[config.mk]
export PLATFORM = ihp-sg13g2
export DESIGN_NAME = neuron_seq_ctrl
export DESIGN_NICKNAME = d
export VERILOG_FILES = /design/src/rtl/neuron_pkg.sv /design/src/rtl/float_adder.sv /design/src/rtl/float_mult.sv /design/src/rtl/neuron_mac_dp.sv /design/src/rtl/neuron_seq_ctrl.sv
export SDC_FILE = /design/constraint.sdc
export NUM_CORES = 2
export LEC_CHECK = 0
export BUFFER_PORTS_ARGS = -buffer_cell sg13g2_buf_4
export CORE_ASPECT_RATIO = 0.6
export CORE_MARGIN = 22
export CORE_UTILIZATION = 49
export CTS_BUF_LIST = sg13g2_buf_4 sg13g2_buf_8
export DETAILED_ROUTE_END_ITERATION = 6
export PLACE_DENSITY = 0.6
export SYNTH_ARGS = -nofsm -noshare
export SYNTH_HDL_FRONTEND = slang
export SYNTH_SLANG_ARGS = --single-unit
[constraint.sdc]
create_clock -name clk -period 18.6 [get_ports clk]
set_clock_uncertainty 0.05 [all_clocks]
set_input_delay 3.72 -clock clk [delete_from_list [all_inputs] [get_ports clk]]
set_output_delay 3.72 -clock clk [all_outputs]
set_load 0.01 [all_outputs]
[src/rtl/neuron_pkg.sv]
// rtl/neuron_pkg.sv - shared types and constants for the neuron sequencer
// Purpose: FSM state encoding, FP32 width and the FP32 +0.0 constant.
// Ports: none (package).
package neuron_pkg;

  localparam int FP_W = 32;
  localparam logic [FP_W-1:0] FP_ZERO = 32'h00000000;

  typedef enum logic [2:0] {
    S_IDLE,
    S_FETCH,
    S_MAC,
    S_BIAS,
    S_OUT
  } state_e;

endpackage

[src/rtl/float_adder.sv]
// rtl/float_adder.sv - combinational FP32 adder, round-to-nearest-even
// Purpose: y = a + b for normal operands with guard/round/sticky rounding;
//          subnormals flush to zero, exact cancellation yields +0.0.
// Ports: a, b - FP32 operands; y - FP32 sum.
module float_adder (
  input  logic [31:0] a,
  input  logic [31:0] b,
  output logic [31:0] y
);

  logic        swap, sub, found, rnd, uflow;
  logic [31:0] x, z;
  logic [7:0]  d;
  logic [26:0] mx, mz, mz_sh, lost_mask, norm;
  logic [27:0] sum;
  logic [4:0]  lz;
  logic [9:0]  e;
  logic [23:0] frac_r;

  always_comb begin
    // x is the larger magnitude, so the aligned difference never goes negative.
    swap = (b[30:0] > a[30:0]);
    x    = swap ? b : a;
    z    = swap ? a : b;
    sub  = x[31] ^ z[31];
    d    = x[30:23] - z[30:23];
    // Mantissa layout: hidden bit, 23 fraction bits, guard, round, sticky.
    mx   = {1'b1, x[22:0], 3'b000};
    mz   = (z[30:23] == 8'd0) ? 27'd0 : {1'b1, z[22:0], 3'b000};
    lost_mask = '0;
    if (d >= 8'd27) begin
      mz_sh = {26'd0, |mz};
    end else begin
      lost_mask = (27'd1 << d) - 27'd1;
      mz_sh     = (mz >> d) | {26'd0, |(mz & lost_mask)};
    end
    sum = sub ? ({1'b0, mx} - {1'b0, mz_sh}) : ({1'b0, mx} + {1'b0, mz_sh});

    lz    = 5'd0;
    found = 1'b0;
    for (int i = 26; i >= 0; i--) begin
      if (!found) begin
        if (sum[i]) found = 1'b1;
        else        lz = lz + 5'd1;
      end
    end

    e     = {2'b00, x[30:23]};
    uflow = 1'b0;
    if (sum[27]) begin
      norm = {sum[27:2], |sum[1:0]};
      e    = e + 10'd1;
    end else begin
      norm  = sum[26:0] << lz;
      e     = e - {5'd0, lz};
      uflow = ({3'd0, lz} >= x[30:23]);
    end

    rnd    = norm[2] & (norm[3] | norm[1] | norm[0]);
    frac_r = {1'b0, norm[25:3]} + {23'd0, rnd};
    if (frac_r[23]) e = e + 10'd1;

    y = {x[31], e[7:0], frac_r[22:0]};
    if (e >= 10'd255) y = {x[31], 8'hFF, 23'd0};
    // A cleared hidden bit after normalisation means the sum was exactly zero.
    if (!norm[26])  y = 32'd0;
    else if (uflow) y = {x[31], 31'd0};
    if (x[30:23] == 8'd0) y = {a[31] & b[31], 31'd0};
  end

endmodule

[src/rtl/float_mult.sv]
// rtl/float_mult.sv - combinational FP32 multiplier, round-to-nearest-even
// Purpose: y = a * b for normal operands; subnormal inputs and underflowing
//          results flush to signed zero, overflow saturates to infinity.
// Ports: a, b - FP32 operands; y - FP32 product.
module float_mult (
  input  logic [31:0] a,
  input  logic [31:0] b,
  output logic [31:0] y
);

  logic [47:0] prod;
  logic [9:0]  e;
  logic [9:0]  e_out;
  logic [22:0] frac;
  logic [23:0] frac_r;
  logic        g, s, rnd, sign;

  always_comb begin
    sign = a[31] ^ b[31];
    prod = {24'd0, 1'b1, a[22:0]} * {24'd0, 1'b1, b[22:0]};
    // Sum of biased exponents; the bias is removed once below.
    e    = {2'b00, a[30:23]} + {2'b00, b[30:23]};
    if (prod[47]) begin
      frac = prod[46:24];
      g    = prod[23];
      s    = |prod[22:0];
      e    = e + 10'd1;
    end else begin
      frac = prod[45:23];
      g    = prod[22];
      s    = |prod[21:0];
    end
    rnd    = g & (s | frac[0]);
    frac_r = {1'b0, frac} + {23'd0, rnd};
    // Rounding 1.111..1 up carries into the exponent; fraction is already 0.
    if (frac_r[23]) e = e + 10'd1;
    // e_out is never below -127, so bit 9 doubles as a sign bit.
    e_out = e - 10'd127;
    y = {sign, e_out[7:0], frac_r[22:0]};
    if (!e_out[9] && (e_out[8:0] >= 9'd255)) y = {sign, 8'hFF, 23'd0};
    if (e_out[9] || (e_out == 10'd0)) y = {sign, 31'd0};
    if ((a[30:23] == 8'd0) || (b[30:23] == 8'd0)) y = {sign, 31'd0};
  end

endmodule

[src/rtl/neuron_mac_dp.sv]
// rtl/neuron_mac_dp.sv - multiply-accumulate datapath for the neuron sequencer
// Purpose: sum = acc + (sel_bias ? bias : act * wt), purely combinational.
// Ports: acc, act, wt, bias - FP32 operands; sel_bias - addend select;
//        sum - FP32 result fed back into the controller's accumulator.
module neuron_mac_dp
  import neuron_pkg::*;
(
  input  logic [FP_W-1:0] acc,
  input  logic [FP_W-1:0] act,
  input  logic [FP_W-1:0] wt,
  input  logic [FP_W-1:0] bias,
  input  logic            sel_bias,
  output logic [FP_W-1:0] sum
);

  logic [FP_W-1:0] prod;
  logic [FP_W-1:0] addend;

  float_mult u_mult (
    .a (act),
    .b (wt),
    .y (prod)
  );

  assign addend = sel_bias ? bias : prod;

  float_adder u_add (
    .a (acc),
    .b (addend),
    .y (sum)
  );

endmodule

[src/rtl/neuron_seq_ctrl.sv]
// rtl/neuron_seq_ctrl.sv - sequential FP32 neuron evaluation controller
// Purpose: evaluates sum(act[k]*wt[k], k=0..N_IN-1) + bias in strict index
//          order, one MAC per activation transfer, then presents the result.
// Ports: clk, rst (sync, active-high); start/bias - run request and bias;
//        busy - not idle; wt_addr/wt_data - weight ROM (1-cycle latency);
//        act_data/act_valid/act_ready - activation stream;
//        result_data/result_valid/result_ready - result handshake.
// Build option: NEURON_RELU_EN - clamp negative results (incl. -0.0) to +0.0.
module neuron_seq_ctrl
  import neuron_pkg::*;
#(
  parameter int N_IN   = 15,
  parameter int ADDR_W = 4
) (
  input  logic              clk,
  input  logic              rst,
  input  logic              start,
  input  logic [FP_W-1:0]   bias,
  output logic              busy,
  output logic [ADDR_W-1:0] wt_addr,
  input  logic [FP_W-1:0]   wt_data,
  input  logic [FP_W-1:0]   act_data,
  input  logic              act_valid,
  output logic              act_ready,
  output logic [FP_W-1:0]   result_data,
  output logic              result_valid,
  input  logic              result_ready
);

  localparam logic [ADDR_W-1:0] K_LAST = ADDR_W'(N_IN - 1);

  state_e            state_q, state_d;
  logic [ADDR_W-1:0] k_q, k_d;
  logic [ADDR_W-1:0] wt_addr_q, wt_addr_d;
  logic [FP_W-1:0]   acc_q, acc_d;
  logic [FP_W-1:0]   bias_q, bias_d;
  logic [FP_W-1:0]   sum;
  logic [FP_W-1:0]   out_val;
  logic              sel_bias;

  neuron_mac_dp u_dp (
    .acc      (acc_q),
    .act      (act_data),
    .wt       (wt_data),
    .bias     (bias_q),
    .sel_bias (sel_bias),
    .sum      (sum)
  );

  always_comb begin
    state_d   = state_q;
    k_d       = k_q;
    wt_addr_d = wt_addr_q;
    acc_d     = acc_q;
    bias_d    = bias_q;
    sel_bias  = 1'b0;
    act_ready = 1'b0;
    unique case (state_q)
      S_IDLE: begin
        if (start) begin
          bias_d    = bias;
          k_d       = '0;
          wt_addr_d = '0;
          acc_d     = FP_ZERO;
          state_d   = S_FETCH;
        end
      end
      // One dead cycle so the ROM output matches wt_addr before the MAC.
      S_FETCH: state_d = S_MAC;
      S_MAC: begin
        act_ready = 1'b1;
        if (act_valid) begin
          acc_d = sum;
          if (k_q == K_LAST) begin
            state_d = S_BIAS;
          end else begin
            k_d       = k_q + ADDR_W'(1);
            wt_addr_d = k_q + ADDR_W'(1);
            state_d   = S_FETCH;
          end
        end
      end
      S_BIAS: begin
        sel_bias = 1'b1;
        acc_d    = sum;
        state_d  = S_OUT;
      end
      S_OUT: begin
        if (result_ready) state_d = S_IDLE;
      end
      default: state_d = S_IDLE;
    endcase
  end

  always_ff @(posedge clk) begin
    if (rst) begin
      state_q   <= S_IDLE;
      k_q       <= '0;
      wt_addr_q <= '0;
      acc_q     <= FP_ZERO;
      bias_q    <= FP_ZERO;
    end else begin
      state_q   <= state_d;
      k_q       <= k_d;
      wt_addr_q <= wt_addr_d;
      acc_q     <= acc_d;
      bias_q    <= bias_d;
    end
  end

`ifdef NEURON_RELU_EN
  assign out_val = acc_q[31] ? FP_ZERO : acc_q;
`else
  assign out_val = acc_q;
`endif

  assign busy         = (state_q != S_IDLE);
  assign wt_addr      = wt_addr_q;
  assign result_valid = (state_q == S_OUT);
  // Gated so a partial accumulation is never visible outside OUT.
  assign result_data  = result_valid ? out_val : FP_ZERO;

endmodule

[ihp-sg13g2_excerpts/config.mk]
# Some lines of ihp-sg13g2/config.mk
# A value set with ?= is a default, which the design's own settings replace.
export DONT_USE_CELLS += \
sg13g2_lgcp_1 \
sg13g2_sighold \
sg13g2_slgcp_1 \
sg13g2_dfrbp_2
export IO_PLACER_V ?= Metal2
export IO_PLACER_H ?= Metal3
export MIN_ROUTING_LAYER    ?= Metal2
export MAX_ROUTING_LAYER    ?= Metal5
[ihp-sg13g2_excerpts/tech.lef]
# Some lines of ihp-sg13g2/lef/sg13g2_tech.lef
LAYER Metal2
  TYPE ROUTING ;
  DIRECTION VERTICAL ;
  PITCH 0.48 ;
  WIDTH 0.20 ;
END Metal2
LAYER Metal3
  TYPE ROUTING ;
  DIRECTION HORIZONTAL ;
  PITCH 0.42 ;
  WIDTH 0.20 ;
END Metal3
LAYER Metal4
  TYPE ROUTING ;
  DIRECTION VERTICAL ;
  PITCH 0.48 ;
  WIDTH 0.20 ;
END Metal4
LAYER Metal5
  TYPE ROUTING ;
  DIRECTION HORIZONTAL ;
  PITCH 0.42 ;
  WIDTH 0.20 ;
END Metal5
# Some lines of ihp-sg13g2/lef/sg13g2_stdcell.lef
SITE CoreSite
  CLASS CORE ;
  SIZE 0.48 BY 3.78 ;
END CoreSite
[ihp-sg13g2_excerpts/setRC.tcl]
# Some lines of ihp-sg13g2/setRC.tcl
# kohm/um and pF/um, for estimates until the routed wires are extracted.
set_layer_rc -layer Metal2 -resistance 2.53519E-03 -capacitance 1.69121E-04
set_layer_rc -layer Metal3 -resistance 1.54329E-03 -capacitance 1.82832E-04
set_layer_rc -layer Metal4 -resistance 6.31424E-04 -capacitance 1.66454E-04
set_layer_rc -layer Metal5 -resistance 6.84051E-04 -capacitance 8.57431E-05
set_wire_rc -signal -resistance 2.07259E-03 -capacitance 1.73072E-04
set_wire_rc -clock -resistance 2.48603E-03 -capacitance 1.44812E-04
[ihp-sg13g2_excerpts/cells.lib]
/* An excerpt, not the whole library; the values are those that the flow read. Cells: for some kinds
   of gate, the type with the most total area after synthesis. It also covers part of the worst
   setup path after synthesis. Some of that path's arcs have their delay table, with only the index
   points near the path's slews and loads. Of an arc's conditions, only those that set its delay on
   the path are kept. Further tables are examples, with their first few index points only. Other
   cells, attributes and tables are omitted. */
/* ihp-sg13g2/lib/sg13g2_stdcell_typ_1p20V_25C.lib */
library (sg13g2_stdcell_typ_1p20V_25C) {
  delay_model : table_lookup;
  capacitive_load_unit (1,pf);
  leakage_power_unit : "1pW";
  time_unit : "1ns";
  voltage_unit : "1V";
  nom_temperature : 25;
  nom_voltage : 1.2;
  operating_conditions (sg13g2_stdcell_typ_1p20V_25C) {
    process : 1;
    temperature : 25;
    voltage : 1.2;
  }
  power_lut_template (POWER_7x7ds1) {
    variable_1 : input_transition_time;
    variable_2 : total_output_net_capacitance;
  }
  lu_table_template (TIMING_DELAY_7x7ds1) {
    variable_1 : input_net_transition;
    variable_2 : total_output_net_capacitance;
  }
  cell (sg13g2_a21oi_1) {
    area : 9.072;
    cell_leakage_power : 114.477;
    pin (Y) {
      direction : "output";
      function : "!((A1*A2)+B1)";
      max_capacitance : 0.3;
    }
    pin (A1) {
      direction : "input";
      capacitance : 0.00301392;
    }
    pin (A2) {
      direction : "input";
      capacitance : 0.00304949;
    }
    pin (B1) {
      direction : "input";
      capacitance : 0.00287829;
    }
  }
  cell (sg13g2_buf_8) {
    area : 23.5872;
    pin (X) {
      direction : "output";
      function : "A";
      max_capacitance : 2.4;
      timing () {
        related_pin : "A";
        timing_sense : positive_unate;
        timing_type : combinational;
        cell_rise (TIMING_DELAY_7x7ds1) {
          index_1 ("0.0186, 0.0966, 0.174, 0.3294");
          index_2 ("0.001, 0.1872");
          values ( \
            "0.0558704, 0.128711", \
            "0.0936785, 0.167695", \
            "0.118276, 0.194256", \
            "0.153844, 0.234287" \
          );
        }
      }
    }
    pin (A) {
      direction : "input";
      capacitance : 0.00856578;
    }
  }
  cell (sg13g2_nand2_1) {
    area : 7.2576;
    cell_leakage_power : 81.2456;
    pin (Y) {
      direction : "output";
      function : "!(A*B)";
      max_capacitance : 0.3;
    }
    pin (A) {
      direction : "input";
      capacitance : 0.00288593;
    }
    pin (B) {
      direction : "input";
      capacitance : 0.00297812;
    }
  }
  cell (sg13g2_nor2b_1) {
    area : 9.072;
    pin (Y) {
      direction : "output";
      function : "!(A+!B_N)";
      max_capacitance : 0.3;
      timing () {
        related_pin : "B_N";
        timing_sense : positive_unate;
        timing_type : combinational;
        cell_fall (TIMING_DELAY_7x7ds1) {
          index_1 ("0.0186, 0.0966");
          index_2 ("0.001, 0.0234, 0.039");
          values ( \
            "0.0589287, 0.112919, 0.147915", \
            "0.0923238, 0.147495, 0.182569" \
          );
        }
      }
    }
    pin (A) {
      direction : "input";
      capacitance : 0.00292348;
    }
    pin (B_N) {
      direction : "input";
      capacitance : 0.00226593;
    }
  }
  cell (sg13g2_o21ai_1) {
    area : 9.072;
    cell_leakage_power : 126.64;
    pin (Y) {
      direction : "output";
      function : "!((A1+A2)*B1)";
      max_capacitance : 0.3;
      timing () {
        related_pin : "A1";
        timing_sense : negative_unate;
        timing_type : combinational;
        cell_fall (TIMING_DELAY_7x7ds1) {
          index_1 ("0.0186, 0.0966, 0.174");
          index_2 ("0.001, 0.0234, 0.039");
          values ( \
            "0.0463427, 0.141384, 0.206096", \
            "0.0732122, 0.176555, 0.241735", \
            "0.089886, 0.206298, 0.274053" \
          );
        }
      }
    }
    pin (A1) {
      direction : "input";
      capacitance : 0.00337155;
    }
    pin (A2) {
      direction : "input";
      capacitance : 0.0033406;
    }
    pin (B1) {
      direction : "input";
      capacitance : 0.00320963;
    }
  }
  cell (sg13g2_xnor2_1) {
    area : 14.5152;
    cell_leakage_power : 194.767;
    pin (Y) {
      direction : "output";
      function : "!(A^B)";
      max_capacitance : 0.3;
      timing () {
        related_pin : "A";
        timing_sense : positive_unate;
        timing_type : combinational;
        when : "B";
        cell_rise (TIMING_DELAY_7x7ds1) {
          index_1 ("0.0186, 0.0966");
          index_2 ("0.001, 0.0234");
          values ( \
            "0.0729248, 0.140903", \
            "0.10391, 0.172873" \
          );
        }
      }
      internal_power () {
        related_pin : "B";
        rise_power (POWER_7x7ds1) {
          index_1 ("0.0186, 0.0966, 0.174");
          index_2 ("0.001, 0.0234");
          values ( \
            "0.00795466, 0.0079216", \
            "0.00761747, 0.00777512", \
            "0.00762305, 0.00778906" \
          );
        }
      }
    }
    pin (A) {
      direction : "input";
      capacitance : 0.00562179;
    }
    pin (B) {
      direction : "input";
      capacitance : 0.00508831;
    }
  }
}
[Use of the excerpt's cells after synthesis]
Cells by type
  xnor2_1: number 805, area 11684.7 µm²
  nand2_1: number 1313, area 9529.2 µm²
  o21ai_1: number 941, area 8536.8 µm²
  a21oi_1: number 696, area 6314.1 µm²
  buf_8: number 238, area 5613.8 µm²
  nor2b_1: number 132, area 1197.5 µm²
  types not in the excerpt (39): number 5677, area 62241.7 µm²
  all cells: number 9802, area 105117.8 µm²

[Worst setup path after synthesis, arc by arc]
Ideal clock, no wire load.
Start of the path
  kind: input-to-reg
  arrival at the input port: 3.7200 ns
Arc by arc
  buf_4: arc A -> X, transitions fall -> fall, slew at the input 0.0000 ns, load 0.0138 pF, arc delay 0.0624 ns
  buf_8: arc A -> X, transitions fall -> fall, slew at the input 0.0251 ns, load 0.0453 pF, arc delay 0.0818 ns
  buf_16: arc A -> X, transitions fall -> fall, slew at the input 0.0326 ns, load 0.0316 pF, arc delay 0.0752 ns
  nor2b_1: arc B_N -> Y, transitions fall -> fall, slew at the input 0.0224 ns, load 0.0032 pF, arc delay 0.0657 ns
  o21ai_1: arc A2 -> Y, transitions fall -> rise, slew at the input 0.0244 ns, load 0.0031 pF, arc delay 0.0756 ns
  nand3_1: arc B -> Y, transitions rise -> fall, slew at the input 0.0696 ns, load 0.0029 pF, arc delay 0.0824 ns
  a221oi_1: arc B1 -> Y, transitions fall -> rise, slew at the input 0.0547 ns, load 0.0023 pF, arc delay 0.1195 ns
  buf_1: arc A -> X, transitions rise -> rise, slew at the input 0.0996 ns, load 0.0114 pF, arc delay 0.1144 ns
  xnor2_1: arc A -> Y, transitions rise -> rise, slew at the input 0.0579 ns, load 0.0023 pF, arc delay 0.0925 ns
  buf_1: arc A -> X, transitions rise -> rise, slew at the input 0.0675 ns, load 0.0174 pF, arc delay 0.1188 ns
  xor2_1: arc A -> X, transitions rise -> rise, slew at the input 0.0805 ns, load 0.0103 pF, arc delay 0.1566 ns
  xor2_1: arc B -> X, transitions rise -> rise, slew at the input 0.1163 ns, load 0.0064 pF, arc delay 0.1431 ns
  (+102 left out)
  buf_4: arc A -> X, transitions fall -> fall, slew at the input 0.0608 ns, load 0.0174 pF, arc delay 0.0941 ns
  nor4_2: arc A -> Y, transitions fall -> rise, slew at the input 0.0297 ns, load 0.0146 pF, arc delay 0.1963 ns
  nand4_1: arc A -> Y, transitions rise -> fall, slew at the input 0.1840 ns, load 0.0036 pF, arc delay 0.1265 ns
  buf_4: arc A -> X, transitions fall -> fall, slew at the input 0.1023 ns, load 0.0374 pF, arc delay 0.1274 ns
  nor4_2: arc A -> Y, transitions fall -> rise, slew at the input 0.0451 ns, load 0.0051 pF, arc delay 0.1445 ns
  xnor2_1: arc B -> Y, transitions rise -> fall, slew at the input 0.1130 ns, load 0.0032 pF, arc delay 0.0814 ns
  o21ai_1: arc A2 -> Y, transitions fall -> rise, slew at the input 0.0511 ns, load 0.0087 pF, arc delay 0.1260 ns
  buf_8: arc A -> X, transitions rise -> rise, slew at the input 0.1245 ns, load 0.0319 pF, arc delay 0.1149 ns
  and2_1: arc A -> X, transitions rise -> rise, slew at the input 0.0340 ns, load 0.0087 pF, arc delay 0.0964 ns
  buf_8: arc A -> X, transitions rise -> rise, slew at the input 0.0490 ns, load 0.0312 pF, arc delay 0.0825 ns
  buf_16: arc A -> X, transitions rise -> rise, slew at the input 0.0303 ns, load 0.0346 pF, arc delay 0.0683 ns
  o21ai_1: arc A1 -> Y, transitions rise -> fall, slew at the input 0.0231 ns, load 0.0014 pF, arc delay 0.0497 ns
End of the path
  data arrival time: 16.4379 ns
  required time: 18.4288 ns
  slack: 1.9908 ns

==> impl_metrics.yaml <==
cts:
  root_buffer: "buf_8"
  clk_path_buf_depth: 3
  path_clk_slew_ns: 0.03
  cts.sink_count: 71
  cts_made_buffers: 25
  cts_tree: "built"
  postCtsHoldBufs: 0
  htree_levels: 4
  clkLatencyLatePin_ns: 0.30
global_route:
  gr-total-overflow: 0
  grt_pass1_vias: 66700
  antenna_found_initial: 0
  grt_pass1_wl_mm: 461
  grt_max_degree: 9
  grtUsageTotal_pct: 15.0
route:
  wl_metal2_mm: 121
  dr_wl_metal3_mm: 172
  wl_mm: 322
  drt_iter0_markers: 4993
  dr.pass1.iters: 5
  antenna_left: 0
  wire_per_inst_um: 30.0
  routed-wl-metal4_mm: 16.3
  vias: 71200
  drcViolationCount: 0
  via_per_inst: 6.63
placed_design:
  gp_congestion: 0.634
  hpwl_mm: 273
  port_buffers: 139
sta:
  hold_viol_final: 0
  tns_ns: 0
  tightest_slew_ns: 0.694
  slew-limit-headroom_pct: 72.3
  finalCritPeriodShare_pct: 98.9
  slew_violations: 0
  fin_crit_ns: 18.39
  setup_viol: 0
  timing.fmax_mhz: 54.4
  drv_fanout: 0
final_layout:
  antenna_cells: 0
  nFillCells: 13400
  drive_gt1_share_pct: 8.61
  postLayoutCoreUtil_pct: 51.2
  fin_nets: 10800
  syn_to_final_growth_pct: 3.32
setup_path:
  start_kind: "primary input"
  path_buf_inv: 31
  worstSetupPathType: "in -> reg"
  r2r_end: "acc_q[0]"
  r2r.worst_path.cells: 76
  end_kind: "flop"
  crit_start: "wt_data[6]"
  cp.arrival_ns: 18.50
  cp_common_cell: "buf_1"
  cp_max_fo: 8
  path_delay_family: "compound AO/OA/AOI/OAI gates"
  r2r_start: "state_q[1]"
  cpPeakStageDelay_ns: 0.29
  rrSetupSlack_ns: 7.49
  cp_slowest_cell: "a221oi_1"
  cp.required_ns: 18.71
yosys:
  synth_area_sq_mm: 0.105
  yosysWarnings: 1
  ys_types: 45
  syn_inst: 9802
  syn_avg_cell_area_sq_um: 10.7
  yosysSeqAreaShare_pct: 3.31
  synth_seq_cells: 71
floorplanning:
  core_area_sq_mm: 0.212
  start_util_pct: 49.5
  die_area_sq_mm: 0.259
  dieWidth_um: 642
  ios: 140
  rows: 94
  nWellTaps: 0
  die_h_um: 403
min_path:
  min_path_cells: 1
  hold_class: "reg -> reg"
  min_to: "state_q[1]"
  hold_start: "state_q[2]"
run:
  cap_violations: 0
outcome:
  outcome: "completed"
## layer usage
layer / vias to the layer above / track usage (%) / part of all wire [%]
Metal1: 34700 / - / -
Metal2: 32600 / 26.2 / 38
Metal3: 3405 / 30.4 / 53
Metal4: 418 / 0.549 / 5.0
Metal5: - / 1.98 / 3.9
## placed cells by master (no fill, tap or decap), types with 51 or more instances in the layout
master and instances:
nor3_1 195, nor2b_1 125, a21oi_1 653, nand2b_1 235
buf_4 204, buf_1 1711, o21ai_1 941, nor2_1 648
nor4_1 69, nand4_1 267, nand3b_1 97, buf_2 372
xor2_1 288, nand3_1 343, a21o_1 326, mux2_1 159
dfrbpq_1 71, and2_1 303, a221oi_1 198, nand2_1 1298
xnor2_1 805, inv_1 288, or2_1 182, a22oi_1 273
and4_1 51, tiehi 71, buf_8 75, or3_1 77
a21oi_2 76, and3_1 94
## registers in the layout, indices dropped and copies added (netlist names)
name / count
bias_q: 32
wt_addr: 4
acc_q: 32
state_q: 3
## synth_stat cells, drive strengths merged
library cell | n | area [sq um]
nand3b | 97 | 1230
dlygate4sd2 | 3 | 43.5
or4 | 32 | 464
o21ai | 941 | 8540
xnor2 | 805 | 11700
nand3 | 343 | 3110
a21o | 334 | 4240
nor2b | 133 | 1210
a21oi | 729 | 6790
nor2 | 680 | 5010
buf | 1504 | 18300
or2 | 184 | 1670
and4 | 58 | 842
mux2 | 166 | 3020
dfrbpq | 71 | 3480
xor2 | 288 | 4180
and2 | 306 | 2780
nor4 | 99 | 1270
tiehi | 1 | 7.26
nand2 | 1329 | 9700
a22oi | 273 | 2960
inv | 295 | 1630
dlygate4sd1 | 1 | 14.5
a221oi | 198 | 2870
nor3 | 232 | 2240
or3 | 77 | 978
and3 | 105 | 1330
nand2b | 240 | 2190
nand4 | 267 | 2910
mux4 | 11 | 419
## area by class of cell
type	count	area, sq um	area share, %
timing repair buffer	2339	20000	18.4
tie	71	515	0.474
sequential	71	3480	3.20
clock inverter	7	38.1	0.0351
multi-input combinational	7927	82300	75.8
inverter	295	1630	1.51
clock buffer	25	590	0.543
## worst max path at each step
stage	to	slack [ns]	cells past startpoint
6_report	acc_q[0]	0.21	105
5_1_grt	acc_q[22]	-0.44	108
4_1_cts	acc_q[4]	0.02	99
3_5_place_dp	acc_q[4]	-0.48	93
3_3_place_gp	acc_q[1]	-0.42	92
2_1_floorplan	acc_q[10]	1.99	126
## cell families after synthesis
logic type	synth area share [%]
mux	3.27
other cells	0.00690
xor+xnor	15.1
compound gates	24.2
buf+inv	19.0
simple gates	35.1
flops	3.31
## per-stage QoR
stage	cells	hold slack [ns]	cell area, sq um	setup slack, ns
after CTS	10200	0.247	103000	0.0179
final	10700	0.252	109000	0.210
after detailed placement	10100	0.239	102000	-0.482
after floorplan	9872	0.227	106000	1.99
after global placement	10100	0.232	102000	-0.415
after global routing	10700	0.261	109000	-0.444
## repair_timing
item	4_1_cts	5_1_grt
pin swaps	5	411
endpoints found under the setup margin	31	32
gates cloned	0	0
setup buffers	7	576
resized for setup	0	308
Power is not shown: default switching activity piles up to over one toggle a cycle in this logic, so the estimate is an artifact.
